The PDK used here is ASAP7 with modified .lib files: the timing, capacitance and power values were changed, while the .lef, .gds and wire RC files are unchanged. All results below are for the modified .lib, and differ from what the original PDK gives.

===== src/rtl/blend_frame_writer.sv =====
// rtl/blend_frame_writer.sv - sums scaled pixel pairs and writes one frame to memory through an elastic FIFO
// Optional feature macro: BLEND_SAT_EN (saturate the pixel sum at 8'hFF instead of wrapping)
module blend_frame_writer #(
    parameter int FRAME_PIXELS = 270000,
    parameter int ADDR_W       = 19,
    parameter int FIFO_DEPTH   = 4
) (
    input  logic              clk,
    input  logic              rst_n,
    input  logic              start,
    input  logic              in_valid,
    output logic              in_ready,
    input  logic [7:0]        in_p1,
    input  logic [7:0]        in_p2,
    output logic              mem_wr_en,
    output logic [ADDR_W-1:0] mem_addr,
    output logic [7:0]        mem_wdata,
    input  logic              mem_ack,
    output logic              busy,
    output logic              frame_done,
    output logic [ADDR_W-1:0] pix_count
);

    localparam int PTR_W = $clog2(FIFO_DEPTH);
    localparam logic [ADDR_W-1:0] LAST_COUNT = ADDR_W'(FRAME_PIXELS);
    localparam logic [ADDR_W-1:0] LAST_INDEX = ADDR_W'(FRAME_PIXELS - 1);

    typedef enum logic [1:0] {
        IDLE  = 2'd0,
        RUN   = 2'd1,
        FLUSH = 2'd2,
        DONE  = 2'd3
    } state_t;

    state_t            state;
    state_t            state_next;
    logic [ADDR_W-1:0] acc_cnt;
    logic [ADDR_W-1:0] wr_cnt;
    logic [PTR_W:0]    wr_ptr;
    logic [PTR_W:0]    rd_ptr;
    logic [7:0]        fifo_mem [FIFO_DEPTH];
    logic              fifo_empty;
    logic              fifo_full;
    logic              push;
    logic              pop;
    logic              arm;
    logic              last_ack;
    logic [7:0]        sum;

`ifdef BLEND_SAT_EN
    logic [8:0] sum_full;
    assign sum_full = {1'b0, in_p1} + {1'b0, in_p2};
    assign sum      = sum_full[8] ? 8'hFF : sum_full[7:0];
`else
    assign sum = in_p1 + in_p2;
`endif

    // Pointers carry one extra wrap bit so full and empty are distinguishable
    assign fifo_empty = (wr_ptr == rd_ptr);
    assign fifo_full  = (wr_ptr[PTR_W] != rd_ptr[PTR_W]) &&
                        (wr_ptr[PTR_W-1:0] == rd_ptr[PTR_W-1:0]);

    assign in_ready   = (state == RUN) && !fifo_full && (acc_cnt != LAST_COUNT);
    assign push       = in_valid && in_ready;
    assign mem_wr_en  = !fifo_empty && ((state == RUN) || (state == FLUSH));
    assign pop        = mem_wr_en && mem_ack;
    assign last_ack   = pop && (wr_cnt == LAST_INDEX);
    assign arm        = (state == IDLE) && start;

    assign mem_addr   = wr_cnt;
    assign mem_wdata  = fifo_empty ? 8'h00 : fifo_mem[rd_ptr[PTR_W-1:0]];
    assign pix_count  = wr_cnt;
    assign busy       = (state == RUN) || (state == FLUSH);
    assign frame_done = (state == DONE);

    always_ff @(posedge clk or negedge rst_n) begin
        if (!rst_n) begin
            state <= IDLE;
        end else begin
            state <= state_next;
        end
    end

    // The final acknowledge can land while still in RUN, so both busy states watch for it
    always_comb begin
        state_next = state;
        case (state)
            IDLE: begin
                if (start) begin
                    state_next = RUN;
                end
            end
            RUN: begin
                if (last_ack) begin
                    state_next = DONE;
                end else if (acc_cnt == LAST_COUNT) begin
                    state_next = FLUSH;
                end
            end
            FLUSH: begin
                if (last_ack) begin
                    state_next = DONE;
                end
            end
            DONE: begin
                state_next = IDLE;
            end
            default: begin
                state_next = IDLE;
            end
        endcase
    end

    always_ff @(posedge clk or negedge rst_n) begin
        if (!rst_n) begin
            acc_cnt <= '0;
            wr_cnt  <= '0;
            wr_ptr  <= '0;
            rd_ptr  <= '0;
        end else if (arm) begin
            acc_cnt <= '0;
            wr_cnt  <= '0;
            wr_ptr  <= '0;
            rd_ptr  <= '0;
        end else begin
            if (push) begin
                acc_cnt <= acc_cnt + 1'b1;
                wr_ptr  <= wr_ptr + 1'b1;
            end
            if (pop) begin
                wr_cnt <= wr_cnt + 1'b1;
                rd_ptr <= rd_ptr + 1'b1;
            end
        end
    end

    // Storage needs no reset: reads are masked while the FIFO is empty
    always_ff @(posedge clk) begin
        if (push) begin
            fifo_mem[wr_ptr[PTR_W-1:0]] <= sum;
        end
    end

endmodule


===== config.mk =====
export PLATFORM = asap7
export DESIGN_NAME = blend_frame_writer
export DESIGN_NICKNAME = d
export VERILOG_FILES = /design/src/rtl/blend_frame_writer.sv
export SDC_FILE = /design/constraint.sdc
export NUM_CORES = 1
export LEC_CHECK = 0
export ABC_AREA = 1
export ABC_CLOCK_PERIOD_IN_PS = 950
export BUFFER_PORTS_ARGS = -buffer_cell BUFx3_ASAP7_75t_R
export CAP_MARGIN = 30
export CORE_MARGIN = 1
export CORE_UTILIZATION = 45
export CORNER = WC
export DETAILED_ROUTE_END_ITERATION = 10
export PLACE_DENSITY = 0.62
export SYNTH_ARGS = -nofsm -noshare
export SYNTH_HDL_FRONTEND = slang
export SYNTH_SLANG_ARGS = --single-unit
export WC_NLDM_LIB_FILES = /design/modified/asap7sc7p5t_AO_RVT_SS_nldm_211120.lib /design/modified/asap7sc7p5t_INVBUF_RVT_SS_nldm_220122.lib /design/modified/asap7sc7p5t_OA_RVT_SS_nldm_211120.lib /design/modified/asap7sc7p5t_SIMPLE_RVT_SS_nldm_211120.lib /design/modified/asap7sc7p5t_SEQ_RVT_SS_nldm_220123.lib

===== constraint.sdc =====
# times in ps, capacitances in fF
create_clock -name clk -period 950 [get_ports clk]
set_input_delay 47.5 -clock clk [delete_from_list [all_inputs] [get_ports clk]]
set_output_delay 47.5 -clock clk [all_outputs]
set_load 2 [all_outputs]

===== asap7_excerpts/config.mk =====
# From asap7/config.mk (excerpt)
# A value set with ?= is a default, which the design's own settings replace.
export DONT_USE_CELLS          = *x1p*_ASAP7* *xp*_ASAP7*
export DONT_USE_CELLS          += SDF* ICG*
export IO_PLACER_H             ?= M4
export IO_PLACER_V             ?= M5
export PLACE_DENSITY ?= 0.60
export MIN_ROUTING_LAYER       ?= M2
export MIN_CLK_ROUTING_LAYER   ?= M4
export MAX_ROUTING_LAYER       ?= M7

===== asap7_excerpts/tech.lef =====
# From asap7/lef/asap7_tech_1x_201209.lef (excerpt)
LAYER M1
  TYPE ROUTING ;
  DIRECTION VERTICAL ;
  PITCH 0.036 ;
  WIDTH 0.018 ;
END M1
LAYER M2
  TYPE ROUTING ;
  DIRECTION HORIZONTAL ;
  WIDTH 0.018 ;
  PITCH 0.045 0.036 ;
END M2
LAYER M3
  TYPE ROUTING ;
  DIRECTION VERTICAL ;
  PITCH 0.036 ;
  WIDTH 0.018 ;
END M3
LAYER M4
  TYPE ROUTING ;
  DIRECTION HORIZONTAL ;
  PITCH 0.048 ;
  WIDTH 0.024 ;
END M4
LAYER M5
  TYPE ROUTING ;
  DIRECTION VERTICAL ;
  PITCH 0.048 ;
  WIDTH 0.024 ;
END M5
LAYER M6
  TYPE ROUTING ;
  DIRECTION HORIZONTAL ;
  PITCH 0.064 ;
  WIDTH 0.032 ;
END M6
LAYER M7
  TYPE ROUTING ;
  DIRECTION VERTICAL ;
  PITCH 0.064 ;
  WIDTH 0.032 ;
  TYPE ROUTING ;
  DIRECTION VERTICAL ;
END M7
# From asap7/lef/asap7sc7p5t_28_R_1x_220121a.lef (excerpt)
SITE asap7sc7p5t
  CLASS CORE ;
  SIZE 0.054 BY 0.270 ;
END asap7sc7p5t

===== asap7_excerpts/setRC.tcl =====
# From asap7/setRC.tcl (excerpt)
# kohm/um and fF/um, for estimates until the routed wires are extracted.
set_layer_rc -layer M2 -resistance 4.62311E-02 -capacitance 1.84542E-01
set_layer_rc -layer M3 -resistance 3.63251E-02 -capacitance 1.53955E-01
set_layer_rc -layer M4 -resistance 2.03083E-02 -capacitance 1.89434E-01
set_layer_rc -layer M5 -resistance 1.93005E-02 -capacitance 1.71593E-01
set_layer_rc -layer M6 -resistance 1.18619E-02 -capacitance 1.76146E-01
set_layer_rc -layer M7 -resistance 1.25311E-02 -capacitance 1.47030E-01
set_wire_rc -signal -resistance 3.23151E-02 -capacitance 1.73323E-01
set_wire_rc -clock -resistance 5.13971E-02 -capacitance 1.44549E-01

===== asap7_excerpts/modified/cells.lib =====
/* modified .lib (not the original values) */
/* An excerpt, not the whole library; the values are the modified ones that the flow read. It holds,
   for a selection of cell families, the type with the most instances after synthesis of run 1. Some
   cells of the worst setup path after synthesis of run 1 are included. Delay tables are given for
   some arcs of that path, cut to the rows and columns near its slews and loads. Where several
   tables fit an arc's edges, the slowest sets its delay; tables that set no delay on this path are
   left out. Further tables are examples, with their first few index points only. Units and nominal
   conditions, the same in each file, are given once. Other cells, attributes and tables are
   omitted. */
/* /design/modified/asap7sc7p5t_AO_RVT_SS_nldm_211120.lib (modified) */
library (asap7sc7p5t_AO_RVT_SS_nldm_211120) {
  delay_model : table_lookup;
  capacitive_load_unit (1,ff);
  leakage_power_unit : "1pW";
  time_unit : "1ps";
  voltage_unit : "1V";
  nom_voltage : 0.63;
  lu_table_template (delay_template_7x7_x1) {
    variable_1 : input_net_transition;
    variable_2 : total_output_net_capacitance;
  }
  cell (AOI21x1_ASAP7_75t_R) {
    area : 0.11664;
    leakage_power () {
      value : 2785.51;
    }
    pin (Y) {
      direction : output;
      function : "(!A1 * !B) + (!A2 * !B)";
      max_capacitance : 23.04;
      timing () {
        related_pin : "A1";
        timing_sense : negative_unate;
        timing_type : combinational;
        cell_rise (delay_template_7x7_x1) {
          index_1 ("5, 10");
          index_2 ("0.36, 0.72");
          values ( \
            "15.5374, 18.7085", \
            "17.0711, 20.2653" \
          );
        }
      }
    }
    pin (A1) {
      direction : input;
      capacitance : 1.06033;
    }
    pin (A2) {
      direction : input;
      capacitance : 0.911913;
    }
    pin (B) {
      direction : input;
      capacitance : 1.09834;
    }
  }
}
/* /design/modified/asap7sc7p5t_INVBUF_RVT_SS_nldm_220122.lib (modified) */
library (asap7sc7p5t_INVBUF_RVT_SS_nldm_211120) {
  lu_table_template (delay_template_7x7_x1) {
    variable_1 : input_net_transition;
    variable_2 : total_output_net_capacitance;
  }
  cell (BUFx2_ASAP7_75t_R) {
    area : 0.0729;
    leakage_power () {
      value : 3470.06;
    }
    pin (Y) {
      direction : output;
      function : "A";
      max_capacitance : 92.16;
    }
    pin (A) {
      direction : input;
      capacitance : 0.359615;
    }
  }
  cell (BUFx3_ASAP7_75t_R) {
    area : 0.08748;
    pin (Y) {
      direction : output;
      function : "A";
      max_capacitance : 92.16;
      timing () {
        related_pin : "A";
        timing_sense : positive_unate;
        timing_type : combinational;
        cell_rise (delay_template_7x7_x1) {
          index_1 ("20, 40, 80, 160");
          index_2 ("5.76, 11.52");
          values ( \
            "67.2537, 89.8947", \
            "79.2796, 101.905", \
            "97.24, 120.038", \
            "122.471, 145.171" \
          );
        }
      }
    }
    pin (A) {
      direction : input;
      capacitance : 0.417272;
    }
  }
  cell (INVx1_ASAP7_75t_R) {
    area : 0.04374;
    leakage_power () {
      value : 1195.1;
    }
    pin (Y) {
      direction : output;
      function : "!A";
      max_capacitance : 46.08;
      timing () {
        related_pin : "A";
        timing_sense : negative_unate;
        timing_type : combinational;
        cell_rise (delay_template_7x7_x1) {
          index_1 ("40, 80");
          index_2 ("1.44, 2.88");
          values ( \
            "29.2406, 40.2273", \
            "39.2416, 54.4172" \
          );
        }
      }
    }
    pin (A) {
      direction : input;
      capacitance : 0.601917;
    }
  }
}
/* /design/modified/asap7sc7p5t_OA_RVT_SS_nldm_211120.lib (modified) */
library (asap7sc7p5t_OA_RVT_SS_nldm_211120) {
  lu_table_template (delay_template_7x7_x1) {
    variable_1 : input_net_transition;
    variable_2 : total_output_net_capacitance;
  }
  cell (OAI21x1_ASAP7_75t_R) {
    area : 0.11664;
    leakage_power () {
      value : 2882.91;
    }
    pin (Y) {
      direction : output;
      function : "(!A1 * !A2) + (!B)";
      max_capacitance : 46.08;
      timing () {
        related_pin : "B";
        timing_sense : negative_unate;
        timing_type : combinational;
        when : "(!A1 * A2)";
        cell_rise (delay_template_7x7_x1) {
          index_1 ("20, 40, 80");
          index_2 ("0.72, 1.44");
          values ( \
            "19.1654, 23.5038", \
            "25.299, 31.3582", \
            "32.8899, 41.4741" \
          );
        }
      }
    }
    pin (A1) {
      direction : input;
      capacitance : 0.781462;
    }
    pin (A2) {
      direction : input;
      capacitance : 0.664519;
    }
    pin (B) {
      direction : input;
      capacitance : 0.887346;
    }
  }
}
/* /design/modified/asap7sc7p5t_SIMPLE_RVT_SS_nldm_211120.lib (modified) */
library (asap7sc7p5t_SIMPLE_RVT_SS_nldm_211120) {
  lu_table_template (delay_template_7x7_x1) {
    variable_1 : input_net_transition;
    variable_2 : total_output_net_capacitance;
  }
  power_lut_template (power_template_7x7_x1) {
    variable_1 : input_transition_time;
    variable_2 : total_output_net_capacitance;
  }
  cell (AND3x1_ASAP7_75t_R) {
    area : 0.08748;
    leakage_power () {
      value : 3694.11;
    }
    pin (Y) {
      direction : output;
      function : "(A * B * C)";
      max_capacitance : 46.08;
      timing () {
        related_pin : "A";
        timing_sense : positive_unate;
        timing_type : combinational;
        cell_rise (delay_template_7x7_x1) {
          index_1 ("5, 10");
          index_2 ("0.72, 1.44, 2.88");
          values ( \
            "55.0171, 65.0255, 82.3886", \
            "57.0938, 67.0432, 84.456" \
          );
        }
      }
    }
    pin (A) {
      direction : input;
      capacitance : 0.499288;
    }
    pin (B) {
      direction : input;
      capacitance : 0.465131;
    }
    pin (C) {
      direction : input;
      capacitance : 0.464412;
    }
  }
  cell (FAx1_ASAP7_75t_R) {
    area : 0.20412;
    leakage_power () {
      value : 3851.25;
    }
    pin (CON) {
      direction : output;
      function : "(!A * !B) + (!A * !CI) + (!B * !CI)";
      max_capacitance : 46.08;
      timing () {
        related_pin : "A";
        timing_sense : negative_unate;
        timing_type : combinational;
        cell_rise (delay_template_7x7_x1) {
          index_1 ("5, 10");
          index_2 ("0.72, 1.44");
          values ( \
            "51.9531, 68.5735", \
            "54.9879, 71.6591" \
          );
        }
      }
    }
    pin (SN) {
      direction : output;
      function : "(A * B * !CI) + (A * !B * CI) + (!A * B * CI) + (!A * !B * !CI)";
      max_capacitance : 46.08;
    }
    pin (A) {
      direction : input;
      capacitance : 1.27788;
    }
    pin (B) {
      direction : input;
      capacitance : 1.39823;
    }
    pin (CI) {
      direction : input;
      capacitance : 1.06104;
    }
  }
  cell (NAND2x1_ASAP7_75t_R) {
    area : 0.08748;
    leakage_power () {
      value : 2325.37;
    }
    pin (Y) {
      direction : output;
      function : "(!A) + (!B)";
      max_capacitance : 46.08;
      timing () {
        related_pin : "A";
        timing_sense : negative_unate;
        timing_type : combinational;
        cell_rise (delay_template_7x7_x1) {
          index_1 ("20, 40, 80");
          index_2 ("0.72, 1.44");
          values ( \
            "21.5415, 26.628", \
            "28.6701, 34.4955", \
            "38.7104, 46.6611" \
          );
        }
      }
      internal_power () {
        related_pin : "B";
        rise_power (power_template_7x7_x1) {
          index_1 ("5, 10");
          index_2 ("0.72, 1.44, 2.88");
          values ( \
            "0.122319, 0.126145, 0.128928", \
            "0.117295, 0.122086, 0.125404" \
          );
        }
      }
    }
    pin (A) {
      direction : input;
      capacitance : 0.675176;
    }
    pin (B) {
      direction : input;
      capacitance : 0.674844;
    }
  }
  cell (NOR2x1_ASAP7_75t_R) {
    area : 0.08748;
    leakage_power () {
      value : 1771.81;
    }
    pin (Y) {
      direction : output;
      function : "(!A * !B)";
      max_capacitance : 46.08;
      timing () {
        related_pin : "A";
        timing_sense : negative_unate;
        timing_type : combinational;
        cell_fall (delay_template_7x7_x1) {
          index_1 ("10, 20, 40, 80, 160, 320");
          index_2 ("1.44, 2.88");
          values ( \
            "19.8597, 28.0059", \
            "24.0745, 32.209", \
            "32.3132, 40.9946", \
            "44.324, 56.0838", \
            "61.5699, 78.1106", \
            "86.3209, 108.802" \
          );
        }
      }
      internal_power () {
        related_pin : "B";
        rise_power (power_template_7x7_x1) {
          index_1 ("5, 10");
          index_2 ("0.72, 1.44");
          values ( \
            "0.261432, 0.265237", \
            "0.254423, 0.258986" \
          );
        }
      }
    }
    pin (A) {
      direction : input;
      capacitance : 0.761566;
    }
    pin (B) {
      direction : input;
      capacitance : 0.77408;
    }
  }
  cell (OR3x1_ASAP7_75t_R) {
    area : 0.08748;
    leakage_power () {
      value : 1430.07;
    }
    pin (Y) {
      direction : output;
      function : "(A) + (B) + (C)";
      max_capacitance : 46.08;
      timing () {
        related_pin : "A";
        timing_sense : positive_unate;
        timing_type : combinational;
        cell_rise (delay_template_7x7_x1) {
          index_1 ("5, 10, 20");
          index_2 ("0.72, 1.44, 2.88");
          values ( \
            "27.3361, 34.2613, 47.5315", \
            "29.8143, 36.7736, 50.1063", \
            "34.7565, 41.6788, 54.86" \
          );
        }
      }
    }
    pin (A) {
      direction : input;
      capacitance : 0.444835;
    }
    pin (B) {
      direction : input;
      capacitance : 0.413831;
    }
    pin (C) {
      direction : input;
      capacitance : 0.414253;
    }
  }
  cell (TIEHIx1_ASAP7_75t_R) {
    area : 0.04374;
    leakage_power () {
      value : 2.47146;
    }
    pin (H) {
      direction : output;
      function : "1";
    }
  }
  cell (XOR2x2_ASAP7_75t_R) {
    area : 0.16038;
    leakage_power () {
      value : 5134.79;
    }
    pin (Y) {
      direction : output;
      function : "(A * !B) + (!A * B)";
      max_capacitance : 92.16;
      timing () {
        related_pin : "A";
        timing_sense : positive_unate;
        timing_type : combinational;
        when : "!B";
        cell_rise (delay_template_7x7_x1) {
          index_1 ("5, 10");
          index_2 ("1.44, 2.88");
          values ( \
            "38.8759, 46.0615", \
            "40.5901, 47.7604" \
          );
        }
      }
    }
    pin (A) {
      direction : input;
      capacitance : 0.694749;
    }
    pin (B) {
      direction : input;
      capacitance : 0.738948;
    }
  }
}
/* /design/modified/asap7sc7p5t_SEQ_RVT_SS_nldm_220123.lib (modified) */
library (asap7sc7p5t_SEQ_RVT_SS_nldm_220123) {
  lu_table_template (delay_template_7x7) {
    variable_1 : input_net_transition;
    variable_2 : total_output_net_capacitance;
  }
  power_lut_template (passive_power_template_7x1) {
    variable_1 : input_transition_time;
  }
  cell (DFFASRHQNx1_ASAP7_75t_R) {
    area : 0.37908;
    leakage_power () {
      value : 9850.8;
    }
    pin (QN) {
      direction : output;
      function : "IQN";
      max_capacitance : 46.08;
      timing () {
        related_pin : "CLK";
        timing_sense : non_unate;
        timing_type : rising_edge;
        cell_rise (delay_template_7x7) {
          index_1 ("5, 10, 20");
          index_2 ("1.44, 2.88, 5.76, 11.52");
          values ( \
            "148.705, 172.703, 212.423, 281.475", \
            "152.01, 176.001, 215.72, 284.777", \
            "158.642, 182.637, 222.356, 291.406" \
          );
        }
      }
    }
    pin (CLK) {
      direction : input;
      capacitance : 0.334166;
      internal_power () {
        when : "(!D * !RESETN * !SETN * !QN)";
        rise_power (passive_power_template_7x1) {
          index_1 ("5, 10, 20");
          values ( \
            "0.254722, 0.252835, 0.249847" \
          );
        }
      }
    }
    pin (D) {
      direction : input;
      capacitance : 0.406414;
    }
    pin (RESETN) {
      direction : input;
      capacitance : 0.542099;
    }
    pin (SETN) {
      direction : input;
      capacitance : 0.790336;
    }
    ff (IQN,IQNN) {
      clear : "!SETN";
      clocked_on : "CLK";
      next_state : "!D";
      preset : "!RESETN";
    }
  }
}

Results with the modified .lib:
======== Yosys cells after proc, flatten, opt, wreduce, memory -nomap -nowiden ========
Memory sizes are Yosys's and may differ from the RTL's.
Cells that the tools add are included.
cells by class
  add/subtract/negate cells ............... 5
  multipliers ............................. 0
  divide/modulo/power cells ............... 0
  order comparisons ....................... 0
  equal/unequal tests ..................... 12
  shift-type cells ........................ 0
  muxes and demuxes ....................... 16
  bitwise gates (word level) .............. 0
  reduce and logical (&&, ||, !) cells .... 15
operators by type and width
  kind                     number
  $mux W19                 4
  $add A19 B1 Y19 const B  2
  $eq A19 B19 Y1 const B   2
  $ne A19 B19 Y1 const B   1
  $mux W3                  4
  $add A8 B8 Y8            1
  $logic_and A1 B1 Y1      8
  $mux W2                  4
  $mux W8                  1
  $pmux W2 S4              1
  $add A3 B1 Y3 const B    2
  $eq A2 B2 Y1 const B     2
  $ne A2 B2 Y1 const B     2
  $reduce_bool A2 Y1       2
  $eq A3 B3 Y1             1
  $ne A3 B2 Y1 const B     1
  $reduce_and A3 Y1        1
  $eq A2 B1 Y1 const B     1
  $eq A2 B2 Y1             1
  $logic_not A1 Y1         2
  $logic_not A2 Y1         1
  $mux W1                  2
  $logic_or A1 B1 Y1       1
  $ne A1 B1 Y1             1
word-level totals
  bits in registers ....................... 46
  bits in latches ......................... 0
  memory bits (writable) .................. 32
  bits in read-only memories .............. 0
  output and inout bits ................... 50
  word-level logic and storage cells ...... 54
  memories ................................ 1
memory list
  memory    words  width  rd ports  clocked after memory_dff  write ports  line  RTL
  fifo_mem  4      8      1         0                         1            41    logic [7:0] fifo_mem [FIFO_DEPTH];

======== Logic depth before layout (Yosys ltp) ========
Gate-level depths: netlist of run 1.
  depth after elaboration ................. 8
  depth in mapped cells ................... 14

======== Worst setup path after synthesis of run 1 ========
Ideal clock, no wire load.
  path kind ............................... register to register
  from .................................... reg acc_cnt[4]
  to ...................................... reg acc_cnt[4]
  arrival time ............................ 547.6 ps
  data required time ...................... 871.4 ps
  setup slack ............................. 323.7 ps
  cell stages (with the launch flop) ...... 10
  cell sequence ........................... DFFASRHQNx1 -> NOR2x1 -> INVx1 -> NOR2x1 -> NAND2x1 -> NOR2x1 -> NOR3x2 -> BUFx3 -> NAND3x1 -> OAI21x1
on the way
  cells in the longest elaborated chain, start to end .. 4
  elaborated cells on any way between the ends .. 7
RTL lines
  element                                                  line  RTL
  from (decl)                                              37    logic [ADDR_W-1:0] acc_cnt;
  from (signal assigned)                                   127   acc_cnt <= acc_cnt + 1'b1;
  branches (longest 4 deep; another with $add A19 B1 Y19)  --
Parallel ways; which one is timed is not known. The select of a mux whose other input is x is not followed.
A chain may end at the register's enable or synchronous reset.

======== Worst setup path in the final report of run 1 ========
  from .................................... reg rd_ptr[0]
  to ...................................... out mem_wdata[6]
on the way
  cells in the longest elaborated chain, start to end .. 2
  elaborated cells on any way between the ends .. 3
RTL lines
  element                                               line  RTL
  from (decl)                                           40    logic [PTR_W:0] rd_ptr;
  from (signal assigned)                                132   rd_ptr <= rd_ptr + 1'b1;
  $mem_v2 Z4 W8 / $eq A3 B3 Y1 (equally long branches)  --
  $mux W8 *                                             71    assign mem_wdata = fifo_empty ? 8'h00 : fifo_mem[rd_ptr[PTR_W-1:0]];
  to (decl)                                             17    output logic [7:0] mem_wdata,
Mark *: on every way between the ends. The rest lies on a longest branch, timed or not.

======== Use of the excerpt's cells after synthesis of run 1 ========
cells by type
  cell type         number  total area (um^2)
  NAND2x1           168     14.697
  INVx1             112     4.899
  NOR2x1            79      6.911
  OAI21x1           52      6.065
  DFFASRHQNx1       46      17.438
  BUFx2             42      3.062
  XOR2x2            25      4.010
  AOI21x1           10      1.166
  BUFx3             8       0.700
  AND3x1            3       0.262
  FAx1              2       0.408
  OR3x1             2       0.175
  TIEHIx1           1       0.044
  other types (20)  157     27.950
  all cells         707     87.786

======== Cell delays on the worst setup path before layout of run 1 ========
Ideal clock, no wire load.
launch
  path kind ............................... register to register
  clock arrival at the launching flip-flop .. 0.0 ps
arcs
  cell type    timing arc  edges         slew at the input (ps)  fanout  output load (fF)  arc delay (ps)
  DFFASRHQNx1  CLK -> QN   rise -> rise  0.0                     4       3.00              171.1
  NOR2x1       A -> Y      rise -> fall  113.6                   4       2.81              64.6
  INVx1        A -> Y      fall -> rise  66.4                    2       1.55              36.9
  NOR2x1       B -> Y      rise -> fall  44.1                    1       0.65              23.8
  NAND2x1      A -> Y      fall -> rise  23.5                    1       0.74              22.9
  NOR2x1       A -> Y      rise -> fall  24.9                    2       2.79              33.9
  NOR3x2       A -> Y      fall -> rise  42.1                    7       6.24              45.4
  BUFx3        A -> Y      rise -> rise  68.9                    10      8.51              103.1
  NAND3x1      A -> Y      rise -> fall  84.5                    1       0.89              25.4
  OAI21x1      B -> Y      fall -> rise  32.2                    1       0.41              20.6
end of the path
  arrival time ............................ 547.6 ps
  data required time ...................... 871.4 ps
  setup slack ............................. 323.7 ps

Results with the modified .lib:
==> flow_summary.json, run 1 <==
{
  "status": "completed",
  "worstPathArrival_ps": 780,
  "io_buffers": 70,
  "slew_headroom_pct": 29.8,
  "p_per_area_nw_per_um2": 4530,
  "worstSetupStartpointType": "register",
  "tightest_slew_ps": 225,
  "h-tree-depth": 3,
  "viasPerCell": 6.21,
  "irDropWorstVdd_mv": 1.09,
  "ant_nets": 0,
  "rsz0062_at_grt": "no",
  "insertion_delay_ps": 173,
  "dp_slack_ps": 201,
  "synth-seq-cells": 78,
  "firstDrtPassIters": 3,
  "vias": 5715,
  "critPathCapture": "mem_wdata[6]",
  "cts_tree": "built",
  "drive_above_1_share_pct": 22.2,
  "worstPathMaxFanout": 20,
  "p_int_uw": 274,
  "swShare_pct": 38.3,
  "dieArea_sq_um": 255,
  "antenna-diode-count": 0,
  "clockRootBuffer": "BUFx4",
  "gp_congestion": 0.573,
  "fin_worst_skew_ps": 11.3,
  "syn-cell-area_sq_um": 87.8,
  "row_count": 51,
  "clock_power_share_pct": 9.8,
  "worstSetupEndpointType": "output pin",
  "fin_ws_ps": 122,
  "first_global_vias": 5599,
  "max_freq_mhz": 1210,
  "grt.total_usage_pct": 7.79,
  "post-route-min-period_ps": 828,
  "combPwrFrac_pct": 52.5,
  "die_h_microns": 16.0,
  "setup_viol": 0,
  "clockBufferDepth": 2,
  "multi_input_area_sq_um": 51.2,
  "criticalPathCategory": "register to output pin",
  "synth_ff_type": "DFFASRHQNx1",
  "rr_startpoint": "rd_ptr[1]$_DFFE_PN0P_",
  "syn_inst": 707,
  "startpoint": "rd_ptr[0]$_DFFE_PN0P_",
  "core-area_sq_um": 192,
  "ioPinCount": 71,
  "fin_worst_hold_slack_ps": 9.12,
  "drt-initial-drc-count": 105,
  "slew_violations": 0,
  "fin_setup_tns_ps": 0,
  "drc": 0,
  "final_common_cell": "NAND2x1",
  "synthArstFlopShare_pct": 59.0,
  "cts_buffers": 9,
  "hold_class": "input port to register",
  "netlist.top_cell.by_area": "DFFASRHQNx1",
  "rr_worst_depth": 6,
  "fillers": 1034,
  "clk_pin_slew_ps": 63,
  "wl_microns": 1580,
  "power_switching_uw": 171,
  "finalHoldViolCount": 0,
  "ys_types": 33,
  "regArea_sq_um": 26.8,
  "postCtsHoldBufs": 30,
  "synth-seq-area-share_pct": 30.5,
  "r2r-end": "mem_addr[18]$_DFFE_PN0P_",
  "cp.required_ps": 903,
  "leakagePower_uw": 1.90,
  "grt_pass1_wl_microns": 2650,
  "final_cell_mix": "NAND2x1, INVx1, NOR2x1",
  "finalCritPeriodShare_pct": 87.2,
  "finish.utilization_pct": 51.5,
  "synthTopCellsByArea": "DFFASRHQNx1, NAND2x1, DFFHQNx1, NAND3x1, NOR2x1",
  "synth_top_area_share_pct": 19.9,
  "syn_to_final_growth_pct": 12.5,
  "wl_per_cell_microns": 1.72,
  "synth.avg_cell_area_sq_um": 0.124,
  "seqPwrFrac_pct": 37.8,
  "reg2reg_slack_ps": 200,
  "grt_max_degree": 47,
  "die_x_microns": 16.0,
  "nets": 836,
  "place_hpwl_microns": 1220,
  "start_util_pct": 45.8,
  "cts.sinks": 78,
  "grt.overflow.total": 0,
  "yosysWarnings": 1,
  "drv_cap": 0,
  "postCtsSetupBuffers": 0
}
-- synth_stat cells, types with 2 or more instances --
cell type and n:
NAND3x1 55, NOR2x2 2, OR3x1 2, DFFASRHQNx1 46, BUFx6f 2, AND2x2 2, AND3x1 3, OA211x2 8
XNOR2x1 2, BUFx12f 2, AOI21x1 10, OA21x2 13, BUFx3 8, BUFx4f 2, XOR2x2 25, FAx1 2
NAND2x1 168, NAND2x2 4, INVx1 112, DFFHQNx1 32, AO21x1 4, NAND3x2 2, NOR3x1 11, NOR2x1 79
AOI211x1 3, AO22x1 8, BUFx2 42, OAI21x1 52, XNOR2x2 2
-- flip-flops by register name, summed over array words and instances (netlist names) --
name and cells:
fifo_mem 32, acc_cnt 19, mem_addr 19, rd_ptr 3, wr_ptr 3, state 2
-- power by group through the flow --
stage / Sequential (uW) / Clock [uW] / Combinational [uW]
2_1_floorplan: 163 / 0 / 208
3_3_place_gp: 172 / 0 / 232
3_5_place_dp: 173 / 0 / 234
4_1_cts: 170 / 44.4 / 237
5_1_grt: 172 / 46.8 / 250
6_report: 169 / 43.7 / 235
-- kinds of logic after synthesis --
| logic type | count (synthesis) | share of synthesized area, % |
|---|---|---|
| other cells | 1 | 0.0498 |
| xor+xnor | 29 | 5.33 |
| simple gates | 329 | 39.4 |
| buf+inv | 169 | 11.1 |
| compound gates | 99 | 13.2 |
| fa+ha+maj | 2 | 0.465 |
| flops | 78 | 30.5 |
-- worst max-delay path, cell delays in order, from the launching register on --
cell and delay, ps:
DFFASRHQNx1 208, BUFx6f 106, INVx1 39, NOR2x1 53, AO22x1 84, OA21x2 57, BUFx3 58
-- final cells by class --
cell class / instances / area share, %
sequential: 78 / 27.1
clock buffer: 10 / 1.20
inverter: 113 / 5.02
clock inverter: 6 / 0.443
tap: 102 / 3.01
multi-input combinational: 459 / 51.9
timing repair buffer: 106 / 9.30
tie: 46 / 2.04
-- per-stage QoR --
step / power (uW) / cell area (sq um) / cells
finish: 447 / 98.7 / 920
global route: 468 / 98.7 / 920
CTS: 451 / 98.6 / 919
detailed placement: 407 / 94.8 / 873
global placement: 404 / 94.8 / 873
floorplan: 371 / 89.8 / 752
-- worst min-delay path by stage --
| stage | from | endpoint | slack [ps] | cells past startpoint |
|---|---|---|---|---|
| final | in_p1[3] | fifo_mem[0][6]$_DFFE_PP_ | 9 | 9 |
| after global routing | in_p1[3] | fifo_mem[1][4]$_DFFE_PP_ | 0.7 | 7 |
| after detailed placement | rst_n | acc_cnt[8]$_DFFE_PN0P_ | 104 | 2 |
| after floorplan | rst_n | acc_cnt[0]$_DFFE_PN0P_ | -3 | 0 |
| after CTS | in_p2[3] | fifo_mem[1][4]$_DFFE_PP_ | 0.3 | 7 |
| after global placement | rst_n | acc_cnt[8]$_DFFE_PN0P_ | 104 | 2 |
-- layer usage --
layer	up-vias	routed length, microns	track usage (%)
M4	57	82	1.53
M7	-	0	0
M5	0	46	2.18
M2	3151	633	17.5
M6	0	0	0
M3	204	821	16.5
M1	2303	-	-
No activity file was read; power rests on OpenSTA's default activity.
==> inputs of run 2 (changes only) <==
--- a/config.mk
+++ b/config.mk
@@ -9,6 +9,7 @@
 export ABC_CLOCK_PERIOD_IN_PS = 950
 export BUFFER_PORTS_ARGS = -buffer_cell BUFx3_ASAP7_75t_R
 export CAP_MARGIN = 30
+export CORE_ASPECT_RATIO = 0.6
 export CORE_MARGIN = 1
 export CORE_UTILIZATION = 45
 export CORNER = WC
Results with the modified .lib:
==> flow_summary.json, run 2 (synthesis gave the netlist of run 1 again) <==
{
  "max_freq_mhz": 1180,
  "cts.sinks": 78,
  "rr_startpoint": "rd_ptr[1]$_DFFE_PN0P_",
  "hold_end": "fifo_mem[1][1]$_DFFE_PP_",
  "worstSetupStartpointType": "register",
  "h-tree-depth": 3,
  "placedCellCount": 849,
  "cp.required_ps": 903,
  "final_common_cell": "NAND2x1",
  "first_global_vias": 5466,
  "hold_class": "input port to register",
  "reg2reg_slack_ps": 196,
  "grt.overflow.total": 0,
  "cts_tree": "built",
  "worstPathArrival_ps": 798,
  "leakagePower_uw": 1.90,
  "fin_setup_tns_ps": 0,
  "slew_violations": 0,
  "crit_family": "flip-flops",
  "core-area_sq_um": 189,
  "fin_worst_skew_ps": 10.7,
  "ioPinCount": 71,
  "drive_above_1_share_pct": 22.0,
  "syn_to_final_growth_pct": 11.6,
  "cpPeakStageDelay_ps": 209,
  "final_cell_mix": "NAND2x1, INVx1, NOR2x1",
  "die_h_microns": 12.8,
  "viasPerCell": 6.56,
  "io_buffers": 70,
  "fin_ws_ps": 105,
  "grt_use_m2_pct": 20.7,
  "wl_microns": 1650,
  "place_hpwl_microns": 1280,
  "setup_viol": 0,
  "drc": 0,
  "cts_buffers": 9,
  "largest_reg_flops": 32,
  "cp_num_buf_inv": 3,
  "finalHoldViolCount": 0,
  "min_from": "in_p2[1]",
  "grt.total_usage_pct": 8.07,
  "gp_congestion": 0.539,
  "slew_headroom_pct": 28.0,
  "post-route-min-period_ps": 845,
  "postCtsHoldBufs": 26,
  "tightest_slew_ps": 230,
  "instances_no_fill": 893,
  "path_cells": "BUFx6f > INVx1 > NOR2x1 > AO22x1 > OA21x2 > BUFx3",
  "grt_util_m4_pct": 2.76,
  "finalCritPeriodShare_pct": 89.0,
  "p_per_area_nw_per_um2": 4610,
  "use_m3_pct": 14.5,
  "min_path_cells": 5,
  "drt-initial-drc-count": 104,
  "worstSetupEndpointType": "output pin",
  "clockRootBuffer": "BUFx4",
  "die_x_microns": 20.0,
  "rr_worst_depth": 6,
  "firstDrtPassIters": 3,
  "clockBufferDepth": 2,
  "finish.utilization_pct": 51.7,
  "drv_cap": 0,
  "rsz0062_at_grt": "no",
  "irDropWorstVdd_mv": 1.35,
  "ant_nets": 0,
  "start_util_pct": 46.4,
  "postCtsSetupBuffers": 0,
  "criticalPathCategory": "register to output pin",
  "r2r-end": "mem_addr[18]$_DFFE_PN0P_",
  "wl_per_cell_microns": 1.85,
  "grt_most_used_layer": "M2",
  "dieArea_sq_um": 257,
  "dp_slack_ps": 203,
  "grt_max_degree": 47,
  "cp_slowest_cell": "DFFASRHQNx1",
  "insertion_delay_ps": 173,
  "clk_pin_slew_ps": 62,
  "nets": 833,
  "status": "completed",
  "vias": 5861,
  "worstPathMaxFanout": 20,
  "grt_pass1_wl_microns": 2660,
  "row_count": 39,
  "antenna-diode-count": 0
}
==> run 2: worst register-to-register path: cells and delay by family (launching register included) <==
family | cells | stage delay (ps)
AOI/OAI and AO/OA | 1 | 45
xor gates and xnor gates | 1 | 81
buffers and inverters | 1 | 65
and+or+nand+nor | 3 | 238
DFF | 1 | 273
==> run 2: worst max-delay path by stage <==
stage	cells after the start	to	from
2_1_floorplan	9	acc_cnt[4]$_DFFE_PN0P_	acc_cnt[4]$_DFFE_PN0P_
3_3_place_gp	6	mem_addr[17]$_DFFE_PN0P_	rd_ptr[1]$_DFFE_PN0P_
3_5_place_dp	6	mem_addr[18]$_DFFE_PN0P_	rd_ptr[1]$_DFFE_PN0P_
4_1_cts	6	mem_wdata[1]	rd_ptr[0]$_DFFE_PN0P_
5_1_grt	6	mem_wdata[1]	rd_ptr[0]$_DFFE_PN0P_
6_report	6	mem_wdata[1]	rd_ptr[0]$_DFFE_PN0P_
==> run 2: where the power goes <==
group          leakage (uW)  internal [uW]  switching (uW)  total [uW]
combinational          1.37            112             122         235
clock                0.0541           22.9            23.5        46.5
sequential            0.478            142            26.8         169
total                  1.90            277             172         451
==> run 2: metrics by stage <==
step	total power (uW)	area [sq um]	hold WS, ps
floorplan	371	89.8	-2.78
global placement	405	94.1	104
detailed placement	407	94.1	105
CTS	454	97.8	1.35
global route	472	97.9	2.76
finish	451	97.9	10.4
==> run 2: layout make-up <==
class | count | area (sq um)
fillers | 1008 | 91.4
multi-input cells | 459 | 51.2
flip-flops and latches | 78 | 26.8
repair buffers | 103 | 8.97
inverters | 113 | 4.96
well taps | 78 | 2.27
tie cells | 46 | 2.01
clock buffers | 13 | 1.53
clock inverters | 3 | 0.233
==> run 2: per-layer routing <==
metal  vias up  share of wire, %  routed length [microns]
M1        2297                 -                        -
M2        3286                46                      759
M3         244                44                      723
M4          34               8.4                      138
M5           0               1.7                       28
M6           0                 0                        0
M7           -                 0                        0
==> inputs of run 3 (changes only) <==
--- a/config.mk
+++ b/config.mk
@@ -14,7 +14,8 @@
 export CORE_UTILIZATION = 45
 export CORNER = WC
 export DETAILED_ROUTE_END_ITERATION = 10
-export PLACE_DENSITY = 0.62
+export PLACE_DENSITY = 0.73
+export REMOVE_ABC_BUFFERS = 1
 export SYNTH_ARGS = -nofsm -noshare
 export SYNTH_HDL_FRONTEND = slang
 export SYNTH_SLANG_ARGS = --single-unit
Results with the modified .lib:
==> flow_summary.json, run 3 (synthesis gave the netlist of run 1 again) <==
{
  "status": "completed",
  "worstSetupEndpointType": "output pin",
  "fin_setup_tns_ps": 0,
  "ioPinCount": 71,
  "dieArea_sq_um": 257,
  "use_m3_pct": 12.9,
  "r2r-end": "acc_cnt[15]$_DFFE_PN0P_",
  "drive_above_1_share_pct": 22.6,
  "antenna-diode-count": 0,
  "reg2reg_slack_ps": 209,
  "largest_reg_flops": 32,
  "drc": 0,
  "critPathCapture": "mem_wdata[6]",
  "viasPerCell": 6.37,
  "core-area_sq_um": 189,
  "max_freq_mhz": 1200,
  "leakagePower_uw": 1.92,
  "placed_area_sq_um": 94.2,
  "die_h_microns": 12.8,
  "final_cell_mix": "NAND2x1, INVx1, NOR2x1",
  "cts.sinks": 78,
  "setup_viol": 0,
  "worstSetupStartpointType": "register",
  "hold_class": "input port to register",
  "grt_pass1_wl_microns": 2540,
  "worstPathArrival_ps": 787,
  "place_hpwl_microns": 1180,
  "cp.required_ps": 903,
  "grt.overflow.total": 0,
  "die_x_microns": 20.0,
  "irDropWorstVdd_mv": 1.63,
  "final_common_cell": "NAND2x1",
  "clockBufferDepth": 2,
  "tightest_slew_ps": 221,
  "slew_headroom_pct": 30.8,
  "insertion_delay_ps": 177,
  "finalCritPeriodShare_pct": 87.8,
  "wl_per_cell_microns": 1.70,
  "fin_area_sq_um": 98.5,
  "io_buffers": 70,
  "drt-initial-drc-count": 109,
  "startpoint": "rd_ptr[0]$_DFFE_PN0P_",
  "postCtsSetupBuffers": 0,
  "fin_worst_skew_ps": 13.3,
  "rr_startpoint": "rd_ptr[1]$_DFFE_PN0P_",
  "firstDrtPassIters": 4,
  "rsz0062_at_grt": "no",
  "finalPower_uw": 449,
  "vias": 5734,
  "criticalPathCategory": "register to output pin",
  "post-route-min-period_ps": 834,
  "gp_congestion": 0.563,
  "start_util_pct": 46.4,
  "p_per_area_nw_per_um2": 4560,
  "drv_cap": 0,
  "row_count": 39,
  "fillers": 990,
  "grt_util_m4_pct": 2.77,
  "syn_to_final_growth_pct": 12.2,
  "grt_max_degree": 47,
  "first_global_vias": 5242,
  "min_path_cells": 5,
  "clk_pin_slew_ps": 66,
  "cts_buffers": 9,
  "multi_input_area_sq_um": 51.2,
  "nets": 840,
  "worstPathMaxFanout": 20,
  "postCtsHoldBufs": 34,
  "finalHoldViolCount": 0,
  "clockRootBuffer": "BUFx4",
  "fin_worst_hold_slack_ps": 10.5,
  "slew_violations": 0,
  "wl_microns": 1530,
  "grt.total_usage_pct": 7.68,
  "rr_worst_depth": 9,
  "grt_most_used_layer": "M2",
  "ant_nets": 0,
  "grt_use_m2_pct": 20.8,
  "h-tree-depth": 3,
  "regArea_sq_um": 26.8,
  "cts_tree": "built"
}
-- run 3: area by class of cell --
class	instances	share of cell area (%)
Clock buffer	10	1.20
Multi-Input combinational cell	459	52.0
Timing Repair Buffer	110	9.70
Tie cell	46	2.04
Inverter	113	5.03
Tap cell	78	2.31
Clock inverter	6	0.518
Sequential cell	78	27.2
-- run 3: how the worst min path moves through the flow --
stage | startpoint | to | slack, ps
final | in_p2[2] | fifo_mem[1][2]$_DFFE_PP_ | 10
after global routing | in_p1[3] | fifo_mem[2][3]$_DFFE_PP_ | 3
after CTS | in_p2[2] | fifo_mem[1][2]$_DFFE_PP_ | 5
after detailed placement | rst_n | acc_cnt[5]$_DFFE_PN0P_ | 104
after global placement | rst_n | acc_cnt[5]$_DFFE_PN0P_ | 103
after floorplan | rst_n | acc_cnt[0]$_DFFE_PN0P_ | -3
-- run 3: power breakdown --
part           total [uW]  internal (uW)  switching (uW)
registers             169            142            26.7
clock network        45.7           19.9            25.7
logic                 234            113             119
total                 449            275             172
-- run 3: layer usage --
layer	wire (microns)	vias to the layer above
M7	0	-
M6	0	0
M5	29	0
M4	142	50
M3	636	268
M2	724	3103
M1	-	2313
-- run 3: per-stage QoR --
stage | instances | util [%] | worst slack [ps]
4_1_cts | 900 | 52.0 | 102
3_5_place_dp | 850 | 49.8 | 216
3_3_place_gp | 850 | 49.8 | 233
5_1_grt | 900 | 52.0 | 72.2
2_1_floorplan | 696 | - | -8.69
6_report | 900 | 52.0 | 116
-- run 3: critical path: stages, from the launching register on --
cell	delay [ps]
DFFASRHQNx1	208
BUFx6f	105
INVx1	38
NOR2x1	55
AO22x1	83
OA21x2	59
BUFx3	60
